**config.mk**
```make
export PLATFORM = asap7
export DESIGN_NAME = gray_capture_decoder
export DESIGN_NICKNAME = d
export VERILOG_FILES = /design/src/rtl/timer_pkg.sv /design/src/rtl/gray4_decode.sv /design/src/rtl/gray_capture_decoder.sv
export SDC_FILE = /design/constraint.sdc
export NUM_CORES = 1
export LEC_CHECK = 0
export BUFFER_PORTS_ARGS = -buffer_cell BUFx2_ASAP7_75t_R
export CORE_ASPECT_RATIO = 0.8
export CORE_UTILIZATION = 45
export CORNER = WC
export DETAILED_ROUTE_END_ITERATION = 8
export PLACE_DENSITY = 0.7
export SETUP_SLACK_MARGIN = 2.0
export SLEW_MARGIN = 25
export SYNTH_ARGS = -nofsm -noshare
export SYNTH_HDL_FRONTEND = slang
export SYNTH_HIERARCHICAL = 1
export SYNTH_MINIMUM_KEEP_SIZE = 0
export SYNTH_SLANG_ARGS = --single-unit
```
**constraint.sdc**
```tcl
# times in ps, capacitances in fF
create_clock -name clk -period 450 [get_ports clk]
set_clock_uncertainty 15 [all_clocks]
set_input_delay 90 -clock clk [delete_from_list [all_inputs] [get_ports clk]]
set_output_delay 90 -clock clk [all_outputs]
set_load 2 [all_outputs]
```
**src/rtl/timer_pkg.sv**
```systemverilog
// Shared types and helpers for the timer counter consumer.
// Gray nibble decode reference and capture FSM state type.
package timer_pkg;

    localparam int NIB_W = 4;

    typedef enum logic {CAP_IDLE, CAP_HOLD} cap_state_e;

    function automatic logic [NIB_W-1:0] gray4_to_bin(input logic [NIB_W-1:0] g);
        logic [NIB_W-1:0] b;
        b[NIB_W-1] = g[NIB_W-1];
        for (int i = NIB_W - 2; i >= 0; i--) begin
            b[i] = b[i+1] ^ g[i];
        end
        return b;
    endfunction

endpackage

```
**src/rtl/gray4_decode.sv**
```systemverilog
// Combinational 4-bit Gray to binary nibble decoder.
module gray4_decode
    import timer_pkg::*;
(
    input  logic [NIB_W-1:0] gray,
    output logic [NIB_W-1:0] bin
);

    assign bin[3] = gray[3];
    assign bin[2] = bin[3] ^ gray[2];
    assign bin[1] = bin[2] ^ gray[1];
    assign bin[0] = bin[1] ^ gray[0];

endmodule

```
**src/rtl/gray_capture_decoder.sv**
```systemverilog
// Gray count consumer: decode, epoch counter, compare pulse and
// snapshot capture handed out over a valid/ready handshake.
module gray_capture_decoder
    import timer_pkg::*;
#(
    parameter int W     = 8,
    parameter int OVF_W = 8
) (
    input  logic               clk,
    input  logic               clr,
    input  logic [W-1:0]       gray_in,
    input  logic               tc_in,
    input  logic               cmp_en,
    input  logic [W-1:0]       cmp_val,
    input  logic               cap_req,
    input  logic               rd_ready,
    output logic [W-1:0]       bin_out,
    output logic [OVF_W-1:0]   ovf_cnt,
    output logic               cmp_match,
    output logic               cap_valid,
    output logic [OVF_W+W-1:0] cap_data,
    output logic               cap_overrun
);

    logic [W-1:0] bin_dec;
    logic [W-1:0] bin_prev;
    logic         tc_q;
    cap_state_e   state;

    for (genvar i = 0; i < W / NIB_W; i++) begin : g_nib
        gray4_decode u_dec (
            .gray (gray_in[i*NIB_W +: NIB_W]),
            .bin  (bin_dec[i*NIB_W +: NIB_W])
        );
    end

    assign cap_valid = (state == CAP_HOLD);

    always_ff @(posedge clk) begin
        if (clr) begin
            bin_out   <= '0;
            bin_prev  <= '0;
            tc_q      <= 1'b0;
            ovf_cnt   <= '0;
            cmp_match <= 1'b0;
        end else begin
            bin_out   <= bin_dec;
            bin_prev  <= bin_out;
            tc_q      <= tc_in;
            if (tc_in && !tc_q)
                ovf_cnt <= ovf_cnt + 1'b1;
            // Only a fresh arrival at the compare value fires
            cmp_match <= cmp_en && (bin_out == cmp_val) && (bin_out != bin_prev);
        end
    end

    always_ff @(posedge clk) begin
        if (clr) begin
            state       <= CAP_IDLE;
            cap_data    <= '0;
            cap_overrun <= 1'b0;
        end else begin
            unique case (state)
                CAP_IDLE: begin
                    if (cap_req) begin
                        cap_data <= {ovf_cnt, bin_out};
                        state    <= CAP_HOLD;
                    end
                end
                CAP_HOLD: begin
                    if (rd_ready && cap_req) begin
                        cap_data <= {ovf_cnt, bin_out};
                    end else if (rd_ready) begin
                        state <= CAP_IDLE;
                    end else if (cap_req) begin
                        cap_overrun <= 1'b1;
                    end
                end
                default: state <= CAP_IDLE;
            endcase
        end
    end

endmodule

```
### After elaboration in Yosys (flattened, before gate mapping)

Index checks and enable logic that the tools add are counted.
W data, S select, Z words.

| operators by class | value |
|---|---|
| add/sub/neg operators | 1 |
| equal/unequal tests | 4 |
| multiplexer cells | 7 |
| bitwise logic cells | 9 |
| reduce and logical (&&, ||, !) cells | 7 |

Operator list:

| operator | number |
|---|---|
| $mux W16 | 2 |
| $pmux W16 S2 | 1 |
| $add A8 B1 Y8 const B | 1 |
| $eq A8 B8 Y1 | 1 |
| $ne A8 B8 Y1 | 1 |
| $xor A1 B1 Y1 | 6 |
| $logic_and A1 B1 Y1 | 4 |
| $reduce_and A4 Y1 | 1 |
| $mux W1 | 3 |
| $not A1 Y1 | 3 |
| $ne A2 B1 Y1 const B | 1 |
| $ne A2 B2 Y1 const B | 1 |
| $pmux W1 S2 | 1 |
| $reduce_and A2 Y1 | 1 |
| $logic_not A1 Y1 | 1 |

| storage, ports and cells | value |
|---|---|
| flip-flop bits (word level) | 44 |
| input bits | 22 |
| output and inout port bits | 35 |
| logic and storage cells | 36 |

### Logic depth before layout (Yosys ltp)

| depth | value |
|---|---|
| depth after elaboration | 3 |
| depth in mapped cells | 5 |
| depth with buffers taken out | 4 |

### Hierarchy

Netlist, hierarchy kept.

By module, submodules not included:

| module | instances | cells each | area each (µm²) | seq. area each (µm²) |
|---|---|---|---|---|
| gray_capture_decoder | 1 | 202 | 27.031 | 12.830 |
| gray4_decode | 2 | 5 | 0.744 | 0.000 |

### Least setup slack after synthesis

No wires, ideal clock.

| timing path | value |
|---|---|
| path kind | flip-flop to flip-flop |
| start point | reg ovf_cnt[3] |
| end point | reg ovf_cnt[7] |
| library setup time | 29.1 ps |
| arrival | 302.0 ps |
| required time | 405.9 ps |
| slack | 103.9 ps |
| stages on the path, launching flop included | 5 |
| buffers on the path | 0 |
| clock period less this slack | 346.1 ps |
| path through | DFFHQNx1 OR3x1 OR5x1 OAI21x1 AND3x2 |

| between the ends | value |
|---|---|
| longest elaborated chain between the ends | 1 |

Ends and longest elaborated chain:

| item | RTL line | RTL |
|---|---|---|
| from (decl) | gray_capture_decoder.sv:18 | `output logic [OVF_W-1:0] ovf_cnt,` |
| from (signal assigned) | gray_capture_decoder.sv:51 | `ovf_cnt <= ovf_cnt + 1'b1;` |
| $add A8 B1 Y8 | gray_capture_decoder.sv:51 |  |

No other way between the ends.
A chain may end at the register's enable or synchronous reset.

### Final worst setup path

| timing path | value |
|---|---|
| start point | reg ovf_cnt[0] |
| end point | out ovf_cnt[0] |

No word-level cell between the ends.

==> flow_metrics.py <==
metrics = {
    "timing": {
        "min_period_ps": 380.0,
        "setup_ws_ps": 69.99,
        "rsz0062_at_grt": "false",
        "setup_violations": 0,
        "slew-limit-headroom": 0.4804,
        "tns_ps": 0,
        "finalMaxSlewViolations": 0,
        "hold_viol": 0,
        "max_freq_mhz": 2631,
        "tightest_slew_ps": 166.3,
        "min_period_over_period": 0.8445,
    },
    "critical_path": {
        "critPathArrivalTime_ps": 275,
        "crit_slowest_cell": "DFFHQNx1",
        "cp_cell_sequence": "INVx1 -> BUFx2",
        "r2r_start": "ovf_cnt[3]$_SDFFE_PP0P_",
        "crit_type": "register to output pin",
        "max_stage_delay_ps": 121,
        "critPathLaunch": "ovf_cnt[0]$_SDFFE_PP0P_",
        "crit_path_end_kind": "output pin",
        "cp_max_fo": 7,
        "cp-start-kind": "register",
        "worstPathRequired_ps": 345,
    },
    "global_route": {
        "grt_usage": 0.05531,
        "grt_pass1_vias": 1652,
        "grt_overflow": 0,
        "grt_max_degree": 37,
        "grt_first_pass_wirelength_um": 714,
    },
    "floorplanning": {
        "start_util": 0.4587,
        "ioPinCount": 57,
        "die_h_um": 9.120,
        "die_width_um": 10.90,
        "core_sq_um": 62.17,
        "rows": 26,
        "dieArea_sq_um": 99.41,
    },
    "cts": {
        "clockRootBuffer": "BUFx2",
        "cts_tree": "done",
        "numCtsBuffers": 5,
        "cts_hold_buf": 0,
        "cts_sinks": 44,
        "clock_latency_ps": 82,
        "post-cts-setup-buffers": 0,
        "htree_levels": 2,
        "clock_path_buffers": 2,
        "path_clk_slew_ps": 64,
        "cts_resized": 0,
    },
    "place": {
        "numPortBuffers": 56,
        "gp_congestion": 0.5426,
        "place_area_sq_um": 32.28,
        "dp_hpwl_um": 336,
        "pre_cts_ws_ps": 90.64,
    },
    "drt": {
        "wl_m3_um": 174,
        "vias": 1679,
        "vias_per_cell": 5.487,
        "drt-pass1-iter-count": 3,
        "wl_per_cell_um": 1.405,
        "drt-initial-drc-count": 67,
        "highest_layer": "M5",
        "wirelength_um": 430,
        "antenna_left": 0,
        "wl_m2_um": 187,
        "drc": 0,
        "route.m4.wl_um": 24,
    },
    "synth": {
        "yosys.cell_types.count": 25,
        "yosys-top-cells-area": "DFFHQNx1 (45%), XOR2x2 (7.9%), OA211x2 (6.5%), NAND2x1 (6.4%), BUFx2 (5.6%)",
        "synth.top_cell.area_share": 0.4499,
        "synth_area_sq_um": 28.52,
        "ys_warn_count": 34,
        "postSynthAreaPerCell_sq_um": 0.1345,
        "synth_cells": 212,
        "synth_area_leader_cell": "DFFHQNx1",
        "synth_seq_cells": 44,
        "seq_area_frac_synth": 0.4499,
        "synth_fp_nets": 234,
    },
    "pwr": {
        "ir_drop_mv": 1.331,
        "total_power_mw": 0.1794,
        "power_density_mw_per_mm2": 5420,
        "leakage_nw": 387.5,
    },
    "final_layout": {
        "n_fill_cell": 336,
        "final_nets": 275,
        "final_area_sq_um": 33.10,
        "drive_gt1_frac": 0.4606,
        "syn2layout_area_growth_pct": 16.06,
        "diodes": 0,
    },
    "min_path": {
        "hp-start": "cmp_en",
        "hp-class": "primary input to register",
    },
    "status": {
        "status": "complete, no violations",
    },
    "flow_run": {
        "max-cap-violations": 0,
    },
}
-- state kept, by name (all words and copies together), names as in the netlist --
name	flops
tc_q	1
bin_out	8
cap_valid	1
ovf_cnt	8
cmp_match	1
cap_overrun	1
bin_prev	8
cap_data	16
-- routing by layer --
layer  GRT usage  up-vias
M5       0.04494        0
M1             -      711
M3       0.08564       81
M6             0        0
M2        0.1268      842
M7             0        -
M4       0.01949       45
-- synth_stat cells, drive strengths merged --
| cell | count |
|---|---|
| AND2 | 12 |
| OR5 | 3 |
| OA211 | 16 |
| DFFHQN | 44 |
| OR4 | 2 |
| NOR2 | 9 |
| AND3 | 6 |
| AO21 | 1 |
| OA21 | 2 |
| INV | 36 |
| NAND2 | 21 |
| AND4 | 2 |
| OR2 | 1 |
| OAI21 | 3 |
| XNOR2 | 6 |
| AND5 | 1 |
| OR3 | 3 |
| XOR2 | 20 |
| BUF | 24 |
-- power breakdown --
part	internal (mW)	total (mW)	switching, mW
logic	0.0205	0.0354	0.0147
registers	0.0974	0.103	0.00558
clock network	0.0114	0.0409	0.0295
total	0.129	0.179	0.0498
-- area by class of cell --
| class | instances | area, sq um | share of cell area |
|---|---|---|---|
| sequential | 44 | 12.83 | 0.3877 |
| timing repair buffer | 58 | 4.316 | 0.1304 |
| multi-input combinational | 108 | 12.26 | 0.3705 |
| clock inverter | 3 | 0.2187 | 0.006608 |
| clock buffer | 5 | 0.3645 | 0.01101 |
| inverter | 36 | 1.589 | 0.04802 |
| tap | 52 | 1.516 | 0.04581 |
-- final timing paths --
kind	slack, ps	end	cells after the start
hold / removal	14	cmp_match$_SDFF_PP0_	2
setup reg to reg	82	ovf_cnt[7]$_SDFFE_PP0P_	4
setup / recovery	70	ovf_cnt[0]	2
hold reg to reg	85	ovf_cnt[7]$_SDFFE_PP0P_	2
-- cell families (layout without fill, tap and decap cells) --
kind of cell    count (synthesis)  after routing  synth area share
compound gates                 22             22           0.08793
simple gates                   60             60            0.1912
flops                          44             44            0.4499
buf+inv                        60            102            0.1201
xor+xnor                       26             26            0.1508
-- layout by cell type (no fill, tap or decap) --
cell and count:
BUFx2 61, DFFHQNx1 44, INVx1 35, NAND2x1 21
OA211x2 16, XOR2x2 14, AND2x2 12, NOR2x1 9
XOR2x1 6, AND3x1 4, OR3x1 3, OR5x1 3
XNOR2x1 3, OAI21x1 3, XNOR2x2 3, INVx3 3
OA21x2 2, OR4x1 2, AND3x2 2, AND4x1 2
BUFx4f 2, INVx2 1, OR2x2 1, AND5x1 1
AO21x1 1
-- worst max-delay path: cells and delay by family, from the launching register on --
family                 cells  cell delay, ps
DFF                        1             121
buffers and inverters      2              72
-- metrics by stage --
step / hold WS [ps] / instances / utilization
after floorplan: 81.31 / 212 / -
after global placement: 91.16 / 296 / 0.5192
after detailed placement: 91.73 / 296 / 0.5192
after CTS: 11.95 / 304 / 0.5286
after global routing: 5.364 / 306 / 0.5324
final: 13.65 / 306 / 0.5324
(Power assumes the default switching activity.)
